===== src/rtl/branch_resolve_unit.sv =====
// Branch resolution unit: carries decode-stage branch predictions through
// the EX and MEM register stages, resolves them in MEM against the captured
// ALU zero flag, and reports the outcome back to the predictor. A mispredict
// raises flush, supplies the corrected fetch PC and kills the younger EX entry.
// Saturating counters track resolved branches and mispredictions.
//
// Handshake: there is no valid/ready pair. stall is a global hold. While it
// is high every register keeps its value and no report is made. A MEM branch
// reports once, in the cycle it leaves MEM with stall low.
module branch_resolve_unit #(
   parameter int PC_W  = 32,
   parameter int CNT_W = 16
) (
   input  logic             CLK,
   input  logic             RST,
   input  logic             stall,
   input  logic             id_valid,
   input  logic [1:0]       id_branch_op,
   input  logic             id_pred_taken,
   input  logic [PC_W-1:0]  id_pc,
   input  logic [PC_W-1:0]  id_target,
   input  logic             ex_zero,
   output logic [1:0]       pred_result,
   output logic [PC_W-1:0]  pc_mem,
   output logic             flush,
   output logic [PC_W-1:0]  redirect_pc,
   output logic [CNT_W-1:0] branch_cnt,
   output logic [CNT_W-1:0] mispred_cnt
);

   localparam logic [1:0] OP_BREQ = 2'b01;
   localparam logic [1:0] OP_BRNE = 2'b10;

   localparam logic [1:0] PR_NO_PRED    = 2'b00;
   localparam logic [1:0] PR_RIGHT_PRED = 2'b01;
   localparam logic [1:0] PR_WRONG_PRED = 2'b10;

   localparam logic [CNT_W-1:0] CNT_MAX = {CNT_W{1'b1}};

   // EX stage entry
   logic            ex_valid_q;
   logic [1:0]      ex_op_q;
   logic            ex_pred_q;
   logic [PC_W-1:0] ex_pc_q;
   logic [PC_W-1:0] ex_target_q;

   // MEM stage entry (EX entry plus the zero flag captured while in EX)
   logic            mem_valid_q;
   logic [1:0]      mem_op_q;
   logic            mem_pred_q;
   logic [PC_W-1:0] mem_pc_q;
   logic [PC_W-1:0] mem_target_q;
   logic            mem_zero_q;

   logic [CNT_W-1:0] branch_cnt_q;
   logic [CNT_W-1:0] mispred_cnt_q;
   logic [CNT_W-1:0] branch_cnt_d;
   logic [CNT_W-1:0] mispred_cnt_d;

   logic mem_is_branch;
   logic mem_actual;
   logic resolve;
   logic mispredict;

   // Resolve the MEM entry and form the report outputs
   always_comb begin
      mem_is_branch = mem_valid_q && ((mem_op_q == OP_BREQ) || (mem_op_q == OP_BRNE));
      mem_actual    = (mem_op_q == OP_BREQ) ? mem_zero_q : !mem_zero_q;
      resolve       = mem_is_branch && !stall;
      mispredict    = resolve && (mem_actual != mem_pred_q);

      pred_result = PR_NO_PRED;
      if (resolve) begin
         pred_result = mispredict ? PR_WRONG_PRED : PR_RIGHT_PRED;
      end
      flush       = mispredict;
      redirect_pc = mem_actual ? mem_target_q : (mem_pc_q + PC_W'(4));
      pc_mem      = mem_pc_q;
   end

   // Saturating next values of the statistics counters
   always_comb begin
      branch_cnt_d  = branch_cnt_q;
      mispred_cnt_d = mispred_cnt_q;
      if (resolve && (branch_cnt_q != CNT_MAX)) begin
         branch_cnt_d = branch_cnt_q + CNT_W'(1);
      end
      if (mispredict && (mispred_cnt_q != CNT_MAX)) begin
         mispred_cnt_d = mispred_cnt_q + CNT_W'(1);
      end
   end

   // Stage registers and counters; a flush empties both stages
   always_ff @(posedge CLK or posedge RST) begin
      if (RST) begin
         ex_valid_q    <= 1'b0;
         ex_op_q       <= 2'b00;
         ex_pred_q     <= 1'b0;
         ex_pc_q       <= '0;
         ex_target_q   <= '0;
         mem_valid_q   <= 1'b0;
         mem_op_q      <= 2'b00;
         mem_pred_q    <= 1'b0;
         mem_pc_q      <= '0;
         mem_target_q  <= '0;
         mem_zero_q    <= 1'b0;
         branch_cnt_q  <= '0;
         mispred_cnt_q <= '0;
      end else if (!stall) begin
         ex_op_q       <= id_branch_op;
         ex_pred_q     <= id_pred_taken;
         ex_pc_q       <= id_pc;
         ex_target_q   <= id_target;
         mem_op_q      <= ex_op_q;
         mem_pred_q    <= ex_pred_q;
         mem_pc_q      <= ex_pc_q;
         mem_target_q  <= ex_target_q;
         mem_zero_q    <= ex_zero;
         branch_cnt_q  <= branch_cnt_d;
         mispred_cnt_q <= mispred_cnt_d;
         if (mispredict) begin
            ex_valid_q  <= 1'b0;
            mem_valid_q <= 1'b0;
         end else begin
            ex_valid_q  <= id_valid;
            mem_valid_q <= ex_valid_q;
         end
      end
   end

   assign branch_cnt  = branch_cnt_q;
   assign mispred_cnt = mispred_cnt_q;

endmodule

===== config.mk =====
export PLATFORM = ihp-sg13g2
export DESIGN_NAME = branch_resolve_unit
export DESIGN_NICKNAME = d
export VERILOG_FILES = /design/src/rtl/branch_resolve_unit.sv
export SDC_FILE = /design/constraint.sdc
export NUM_CORES = 1
export LEC_CHECK = 0
export BUFFER_PORTS_ARGS = -buffer_cell sg13g2_buf_2
export CORE_UTILIZATION = 32
export DETAILED_ROUTE_END_ITERATION = 8
export HOLD_SLACK_MARGIN = 0.03
export PLACE_DENSITY = 0.63
export SYNTH_ARGS = -nofsm -noshare
export SYNTH_HDL_FRONTEND = slang
export SYNTH_SLANG_ARGS = --single-unit

===== constraint.sdc =====
create_clock -name CLK -period 3.45 [get_ports CLK]
set_input_delay 0 -clock CLK [delete_from_list [all_inputs] [get_ports CLK]]
set_output_delay 0 -clock CLK [all_outputs]
set_load 0.005 [all_outputs]

==> impl_metrics.toml, run 1 <==
[run_status]
outcome = "finished with violations"
violations = "max-fanout violations"

[die]
die_h_um = 248.0
dieArea_um2 = 61500
core_area_um2 = 44210
initial_core_util = 0.3284
num_tap_cells = 0
io_pins = 171
rows = 55
die_x_um = 248.0

[timing]
worst_slew_margin_rel = 0.8217
finalWorstSetupSlack_ns = 1.304
hold_viol_final = 0
setup_tns_ns = 0
grt_setup_unrepaired = "false"
finalSetupViolCount = 0
finalCritPeriodShare = 0.6220
report.final.slew_viol_count = 0
fmax_mhz = 466.0
period_minus_slack_ns = 2.146
worst_pin_slew_ns = 0.4472
hold_ws_ns = 0.06558
skew_ns = 0.006609
fanout_violations = 1

[cells_and_area]
design_area_um2 = 18880
utilization = 0.4271
area_growth_pct = 30.06
fin_nets = 1056
diodes = 0
drive_gt1_frac = 0.2260
layout.cells.non_filler = 991

[clocking]
cts_buffers = 49
cts_setup_buffers = 0
clock_latency_ns = 0.37
cts.sinks = 169
ctsRootBufferMaster = "buf_8"
htreeDepth = 5
clkTransAtPathRegs_ns = 0.03
clk_path_buf_depth = 3
cts_tree = "done"

[critical_path]
path_class = "register to output port"
required_ns = 3.45
crit_start = "mem_op_q[0]"
crit_fanout = 8
worstPathArrival_ns = 2.15
timing.rr.start = "mem_zero_q"
crit_path_start_kind = "register"
end_kind = "output port"

[power]
pwr_density_cell_nw_per_um2 = 311.1
totalPowerFinal_mw = 5.874
p_leak_nw = 1726
max-vdd-ir-drop_mv = 3.730

[global_routing]
grt_use_total = 0.06774
grt_pass1_vias = 6527
antenna_found_initial = 0
grt_max_degree = 17
grt_overflow_total = 0
grt_pass1_wl_um = 47290

[drt]
wire_per_inst_um = 31.90
drt_pass1_iterations = 4
routed_wl_um = 31620
drc = 0
drt-initial-drc-count = 328
vias = 6096
ant_nets = 0
via_per_inst = 6.151

[yosys]
synth-seq-area-share = 0.5703
yosys_warnings = 1
synth-seq-cells = 169
synth_fp_nets = 743
synth_cell_types = 28
netlist_instances = 671
synth_flop_cell = "dfrbpq_1"
syn_area_um2 = 14520
avgSynthCellArea_um2 = 21.63

[placed_design]
place.gp.congestion = 0.5055
placed_cell_area_um2 = 16140
hpwlAfterDp_um = 24300
portBuffers = 170
place_inst = 860
post-place-ws_ns = 1.645

[hold_path]
min_path_type = "input port to asynchronous set/reset pin"

[run]
drv_cap = 0
## area by class of cell
| type | instances | area (µm²) |
|---|---|---|
| timing repair buffer | 311 | 3228 |
| sequential | 169 | 8279 |
| fill | 2617 | 25330 |
| multi-input combinational | 423 | 5657 |
| inverter | 30 | 163.3 |
| clock buffer | 49 | 1504 |
| clock inverter | 9 | 48.99 |
## kinds of logic (layout without fill, tap and decap cells)
kind of cell | count (synthesis) | after routing | share of synthesized area
DFF | 169 | 169 | 0.5703
buffers and inverters | 79 | 399 | 0.04000
AOI/OAI and AO/OA | 59 | 59 | 0.04374
and+or+nand+nor | 184 | 184 | 0.1300
muxes | 144 | 144 | 0.1800
xor gates and xnor gates | 36 | 36 | 0.03600
## final timing paths
| kind | endpoint | slack (ns) | cells past startpoint |
|---|---|---|---|
| max in group asynchronous | ex_pc_q[13] | 2.50 | 6 |
| min reg2reg | mispred_cnt[3] | 0.29 | 1 |
| min | ex_target_q[22] | 0.07 | 2 |
| min in group CLK | ex_pc_q[27] | 0.18 | 3 |
| max | redirect_pc[12] | 1.30 | 10 |
| max reg2reg | mispred_cnt[13] | 1.99 | 5 |
## layer usage
metal / GRT usage / part of all wire / wire [µm] / vias up
Metal5: 0 / 0 / 0 / -
Metal4: 0.002612 / 0.025 / 798 / 0
Metal3: 0.1045 / 0.44 / 13800 / 97
Metal2: 0.1709 / 0.54 / 17020 / 2836
Metal1: - / - / - / 3163
## repair_timing
action	4_1_cts	5_1_grt
resized for setup	0	0
hold buffers	73	0
endpoints found under the hold margin	75	0
## cells in the final DEF (no fill, tap or decap), drive strengths merged, types with 19 or more instances in the layout
cell type    instances
nor4                19
nand2               34
and2                23
dlygate4sd3         73
mux2               144
o21ai               24
inv                 39
buf                287
dfrbpq             169
## report_power, final
group	internal [mW]	switching [mW]
clock	1.38	0.663
combinational	0.414	0.337
sequential	2.92	0.154
## registers in the layout, indices dropped and copies added (netlist names), 2 cells and up
register	flops
ex_pc_q	32
ex_target_q	32
mem_target_q	32
pc_mem	32
branch_cnt	16
mispred_cnt	16
ex_op_q	2
mem_op_q	2
## synthesized netlist by cell type, types with 16 or more instances
cell type,count,area share
a221oi_1,16,0.016
nand4_1,16,0.012
nand3_1,18,0.011
buf_1,34,0.017
xnor2_1,18,0.018
and4_1,18,0.018
dfrbpq_1,169,0.57
nand2_1,34,0.017
o21ai_1,24,0.015
and2_1,23,0.014
mux2_1,144,0.18
inv_1,30,0.011
xor2_1,18,0.018
## worst max-delay path, stage by stage (launching register included)
cell      delay, ns
dfrbpq_1       0.23
nor2b_1        0.20
xnor2_1        0.24
buf_1          0.20
buf_1          0.16
buf_1          0.13
buf_1          0.18
buf_1          0.19
nand2_1        0.09
o21ai_1        0.05
buf_2          0.10
(Power assumes the default switching activity.)
==> run 2, diff against run 1 <==
==> constraint.sdc (replaced) <==
create_clock -name CLK -period 2.07 [get_ports CLK]
set_input_delay 0 -clock CLK [delete_from_list [all_inputs] [get_ports CLK]]
set_output_delay 0 -clock CLK [all_outputs]
set_load 0.005 [all_outputs]
==> run 2 against run 1 <==
  * The run still ends with max-fanout violations unresolved
  * Cell area is 0.56% higher
  * Total power is 66% higher
  * Clock power is 65% higher
  * Count of clock-buffer cells in the layout stayed put
  * Worst setup slack worse by 1.1 ns
  * First-iteration DRC count is 9.8% lower
  * Global-route usage hardly changed
  * Via count is 0.31% higher
  * Sequential power is 66% higher
  * Largest power group unchanged
==> impl_metrics.toml, run 2 (synthesized netlist as in run 1, its figures left out) <==
[timing]
fanout_violations = 1
grt_setup_unrepaired = "false"
report.final.slew_viol_count = 0
finalSetupViolCount = 0
worst_pin_slew_ns = 0.4109
period_minus_slack_ns = 1.830
skew_ns = 0.009548
worst_slew_margin_rel = 0.8361
setup_tns_ns = 0
finalCritPeriodShare = 0.8839
fmax_mhz = 546.6
hold_viol_final = 0

[power]
p_switching_mw = 1.902
seqPwrFrac = 0.523
pwr_density_cell_nw_per_um2 = 514.9
p_sw_frac = 0.1946
intPower_mw = 7.872
p_clk_frac = 0.346
p_leak_nw = 1725
pwr-share-comb = 0.130
max-vdd-ir-drop_mv = 5.443

[cells_and_area]
utilization = 0.4295
layout.cells.non_filler = 1001
diodes = 0
fillCellCount = 2586
seq_area_um2 = 8279
fin_nets = 1066
multi_input_area_um2 = 5657
mostFrequentLayoutCell = "buf_2"
final_cell_mix = "175 x buf_2, 169 x dfrbpq_1, 144 x mux2_1, 72 x dlygate4sd3_1, 71 x buf_1"
drive_gt1_frac = 0.2328
design_area_um2 = 18990
area_growth_pct = 30.78

[global_routing]
grt_max_degree = 17
grt_pass1_wl_um = 46790
grt_use_total = 0.06790
grt_pass1_vias = 6424
grt_overflow_total = 0
antenna_found_initial = 0

[drt]
drt_pass1_iterations = 4
drc = 0
vias = 6115
ant_nets = 0
via_per_inst = 6.109
wl_metal2_um = 17020
dr_wl_metal3_um = 13540
wire_per_inst_um = 31.59
routed_wl_um = 31620
drt-initial-drc-count = 296
routed-wl-metal4_um = 1025

[clocking]
clkTransAtPathRegs_ns = 0.03
cts_tree = "done"
clk_path_buf_depth = 3
clock_latency_ns = 0.37
htreeDepth = 5
cts.sinks = 169
ctsRootBufferMaster = "buf_8"
cts_buffers = 49

[critical_path]
crit_path_start_kind = "register"
worstPathArrival_ns = 1.83
end_kind = "output port"
path_class = "register to output port"
crit_chain = "nor2b_1 -> xnor2_1 -> buf_1 -> buf_1 -> nand2_1 -> o21ai_1 -> buf_2"
crit_fanout = 8
cp_slowest_cell = "xnor2_1"
cp_slowest_stage_delay_ns = 0.37
cpMostUsedCell = "buf_1"
required_ns = 2.07

[die]
die_x_um = 248.0
initial_core_util = 0.3284
io_pins = 171
dieArea_um2 = 61500
rows = 55
num_tap_cells = 0
die_h_um = 248.0
core_area_um2 = 44210

[placed_design]
placed_cell_area_um2 = 16180
portBuffers = 170
hpwlAfterDp_um = 24300
place_inst = 863
place.gp.congestion = 0.5113

[run]
drv_cap = 0

[run_status]
outcome = "finished with violations"
violations = "max-fanout violations"

[hold_path]
min_path_type = "input port to register"
[run 2: cell count changes in the layout (fill, tap and decap cells not counted)]
cell / delta
inv_1: -1
inv_2: +1
buf_1: +3
dlygate4sd3_1: -1
buf_8: +1
buf_2: +5
buf_4: +2
[run 2: what timing repair did]
item | 4_1_cts | 5_1_grt
endpoints found under the setup margin | 0 | 4
hold buffers | 72 | 0
resized for setup | 0 | 0
hold endpoints to repair | 76 | 0
setup buffers | 0 | 8
[run 2: routing by layer]
layer / part of all wire / GRT usage
Metal2: 0.54 / 0.1707
Metal5: 0.0013 / 0
Metal4: 0.032 / 0.002541
Metal3: 0.43 / 0.1052
[run 2: final cells by class]
class | count | area share
sequential | 169 | 0.4361
multi-input combinational | 423 | 0.2980
timing repair buffer | 321 | 0.1755
clock buffer | 49 | 0.07922
inverter | 30 | 0.008696
clock inverter | 9 | 0.002580
[run 2: path summary, 6_finish.rpt]
kind,start,to,slack (ns),cells after the start
worst min register to register,mispred_cnt[12],mispred_cnt[12],0.29,1
min in group asynchronous,RST,mispred_cnt[10],0.31,3
max in group asynchronous,RST,mem_target_q[16],1.00,7
worst max register to register,mispred_cnt[10],mispred_cnt[0],0.68,4
worst min-delay path,id_target[0],ex_target_q[0],0.18,3
worst max-delay path,mem_op_q[0],redirect_pc[15],0.24,7
[run 2: stage by stage]
step	hold slack, ns	setup slack [ns]	power, mW
floorplan	0.1109	0.3993	5.769
global placement	0.1833	0.5328	6.345
detailed placement	0.1926	0.4642	6.355
CTS	0.1568	0.06453	9.834
global route	0.1488	0.02928	10.14
finish	0.1801	0.2404	9.776
[run 2: critical path: cells and delay by family, from the launching register on]
family	cells	cell delay (ns)
and+or+nand+nor	2	0.29
buffers and inverters	3	0.50
AOI/OAI and AO/OA	1	0.07
xor gates and xnor gates	1	0.37
DFF	1	0.24
[run 2: power groups by stage]
| stage | sequential [mW] | clock (mW) | combinational [mW] |
|---|---|---|---|
| floorplan | 5.07 | 0 | 0.697 |
| detailed placement | 5.15 | 0 | 1.20 |
| global placement | 5.15 | 0 | 1.20 |
| finish | 5.12 | 3.39 | 1.27 |
| global route | 5.17 | 3.57 | 1.40 |
| CTS | 5.12 | 3.42 | 1.29 |
==> run 3, diff against run 2 <==
--- a/config.mk
+++ b/config.mk
@@ -5,11 +5,12 @@
 export SDC_FILE = /design/constraint.sdc
 export NUM_CORES = 1
 export LEC_CHECK = 0
+export ABC_AREA = 1
 export BUFFER_PORTS_ARGS = -buffer_cell sg13g2_buf_2
 export CORE_UTILIZATION = 32
 export DETAILED_ROUTE_END_ITERATION = 8
 export HOLD_SLACK_MARGIN = 0.03
-export PLACE_DENSITY = 0.63
+export PLACE_DENSITY = 0.65
 export SYNTH_ARGS = -nofsm -noshare
 export SYNTH_HDL_FRONTEND = slang
 export SYNTH_SLANG_ARGS = --single-unit
==> constraint.sdc (replaced) <==
create_clock -name CLK -period 1.68 [get_ports CLK]
set_input_delay 0 -clock CLK [delete_from_list [all_inputs] [get_ports CLK]]
set_output_delay 0 -clock CLK [all_outputs]
set_load 0.005 [all_outputs]
==> run 3 against run 2 <==
  * The flow finishes with violations (max-fanout violations, negative setup slack)
  * Clock skew shrank 0.0047 ns
  * Non-clock buffer count is 68 higher
  * Count of clock-buffer cells in the layout stayed put
  * First-iteration DRC count fell by 25%
  * Total power grew 20%
  * Combinational power is 9% higher
  * Utilization grew 3.2 points
  * Via count decreased by 5.8%
  * Hold slack got worse by 0.15 ns
  * Critical path type unchanged
  * Largest cell class unchanged
==> impl_metrics.toml, run 3 <==
[placed_design]
placed_cell_area_um2 = 15750
place.gp.congestion = 0.5085
portBuffers = 170
hpwlAfterDp_um = 21020

[power]
p_leak_nw = 1530
max-vdd-ir-drop_mv = 6.369
totalPowerFinal_mw = 11.69
pwr_density_cell_nw_per_um2 = 619.9

[yosys]
synth-seq-cells = 169
synth_commonest_cells = "169 x dfrbpq_1, 98 x mux2_1, 73 x nor2_1"
yosysTopAreaCellShare = 0.6190
synth_cell_types = 27
synth_area_leaders = "dfrbpq_1 62%, mux2_1 13%, a21oi_1 4.4%"
synthMostInstantiatedCell = "dfrbpq_1"
avgSynthCellArea_um2 = 20.42
syn_area_um2 = 13380
synth-seq-area-share = 0.6190
yosysTopAreaCell = "dfrbpq_1"
netlist_instances = 655
yosys_warnings = 1
synth_flop_cell = "dfrbpq_1"
synth_fp_nets = 727

[die]
initial_core_util = 0.3273
rows = 53
io_pins = 171
die_x_um = 239.5
core_area_um2 = 40870
die_h_um = 239.5
num_tap_cells = 0
dieArea_um2 = 57340

[clocking]
clk_path_buf_depth = 3
clkTransAtPathRegs_ns = 0.03
clock_latency_ns = 0.37
htreeDepth = 5
cts.sinks = 169
cts_buffers = 49
ctsRootBufferMaster = "buf_8"
cts_tree = "done"

[global_routing]
grt_max_degree = 17
grt_pass1_wl_um = 44250
grt_overflow_total = 0
grt_pass1_vias = 6498
antenna_found_initial = 0
grt_use_total = 0.06612

[timing]
hold_ws_ns = 0.02978
fanout_violations = 1
finalWorstSetupSlack_ns = -0.9123
worst_slew_margin_rel = 0.9049
report.final.slew_viol_count = 0
hold_viol_final = 0
worst_pin_slew_ns = 0.2384
fmax_mhz = 385.8
period_minus_slack_ns = 2.592
setup_tns_ns = -10.45
finalSetupViolCount = 22
skew_ns = 0.004812
finalCritPeriodShare = 1.543
grt_setup_unrepaired = "true"

[drt]
ant_nets = 0
wire_per_inst_um = 25.93
drc = 0
via_per_inst = 5.360
drt-initial-drc-count = 223
drt_pass1_iterations = 4
vias = 5762
routed_wl_um = 27870

[run_status]
violations = "max-fanout violations, negative setup slack"
outcome = "finished with violations"

[cells_and_area]
drive_gt1_frac = 0.2865
area_growth_pct = 40.99
fin_nets = 1140
design_area_um2 = 18860
diodes = 0
mostFrequentLayoutCell = "buf_2"
fillCellCount = 2345
final_cell_mix = "186 x buf_2, 164 x dfrbpq_1, 124 x buf_1, 98 x mux2_1, 70 x dlygate4sd3_1"

[critical_path]
critical-path-top-delay-family = "simple AND/OR/NAND/NOR gates"
crit_fanout = 3
crit_chain = "nand2_2 -> nor3_2 -> buf_1 -> nand4_1 -> nor3_2 -> nand4_1 -> nor3_2 -> nand4_1 -> buf_2 -> nor3_2 -> nand4_1 -> buf_4 -> buf_1 -> nor3_2 -> nand3_1 -> buf_1 -> nand2b_2 -> nand3_1 -> nand2_1 -> buf_2"
cp_slowest_stage_delay_ns = 0.19
crit_path_start_kind = "register"
critPathBufInv = 6
path_class = "register to output port"
required_ns = 1.68
worstPathArrival_ns = 2.59
end_kind = "output port"
cp_slowest_cell = "dfrbpq_2"
worst-r2r-setup-slack_ns = -0.01
cpMostUsedCell = "nor3_2"

[run]
drv_cap = 0

[hold_path]
min_path_type = "input port to asynchronous set/reset pin"
run 3: cell types whose count changed after synthesis, moves of 10 or more:
cell / previous run / this run
and4_1: 18 / 0
buf_2: 12 / 0
mux2_1: 144 / 98
or3_1: 12 / 0
and2_1: 23 / 2
xnor2_1: 18 / 28
nor2_1: 13 / 73
nor4_1: 14 / 1
xor2_1: 18 / 7
inv_1: 30 / 65
a21oi_1: 14 / 65
a221oi_1: 16 / 0
run 3: through the flow:
stage / worst slack [ns] / std cells / utilization
finish: -0.9123 / 1075 / 0.4614
global route: -1.201 / 1075 / 0.4614
CTS: -0.8416 / 1107 / 0.4614
detailed placement: -0.4724 / 928 / 0.3855
global placement: -0.4345 / 928 / 0.3855
floorplan: -0.4079 / 655 / -
run 3: final timing paths:
kind / cells past startpoint / startpoint / to
max in group asynchronous: 5 / RST / ex_target_q[17]
hold / removal: 3 / RST / mem_target_q[7]
setup / recovery: 20 / pc_mem[3] / redirect_pc[31]
min in group CLK: 3 / id_pc[8] / ex_pc_q[8]
setup reg to reg: 17 / mispred_cnt[2] / mispred_cnt[12]
hold reg to reg: 1 / branch_cnt[13] / branch_cnt[13]
run 3: logic make-up after synthesis:
group / Yosys count / synth area share
AO/OA/AOI/OAI: 90 / 0.06131
buffers and inverters: 92 / 0.04164
flip-flops: 169 / 0.6190
XOR/XNOR: 35 / 0.03798
multiplexers: 99 / 0.1344
AND/OR/NAND/NOR: 170 / 0.1057
run 3: worst reg2reg max path, stage delays in order (launching register included):
cell and delay, ns:
dfrbpq_2 0.19, nand2_2 0.05, nor3_2 0.11, nand3_1 0.11, nor2_2 0.10, nand3_1 0.09
nor3_1 0.12, nand3_1 0.09, inv_1 0.06, nand3_1 0.12, nand2_2 0.07, nand2_2 0.07
nand2_2 0.05, inv_2 0.03, nand3_1 0.05, nor2_2 0.07, and3_1 0.10, xor2_1 0.10
run 3: power by group:
part | switching [mW] | internal (mW)
sequential | 0.183 | 5.93
combinational | 0.645 | 0.746
clock | 1.34 | 2.84
run 3: layout make-up:
class	instances	area (µm²)	area share
clock buffer	49	1504	0.07976
clock inverter	9	48.99	0.002598
inverter	65	373.8	0.01982
multi-input combinational	394	4710	0.2498
sequential	169	8288	0.4395
timing repair buffer	389	3934	0.2086
run 3: routing by layer:
| layer | wire (µm) | GRT usage | up-vias |
|---|---|---|---|
| Metal1 | - | - | 3157 |
| Metal2 | 14820 | 0.1589 | 2571 |
| Metal3 | 12910 | 0.1103 | 34 |
| Metal4 | 138 | 0 | 0 |
| Metal5 | 0 | 0 | - |
run 3: repair_timing:
item | in CTS | in global routing
pin swaps | 4 | 20
hold endpoints to repair | 73 | 0
setup buffers | 52 | 15
resized for setup | 14 | 58
endpoints found under the setup margin | 23 | 57
hold buffers | 70 | 0
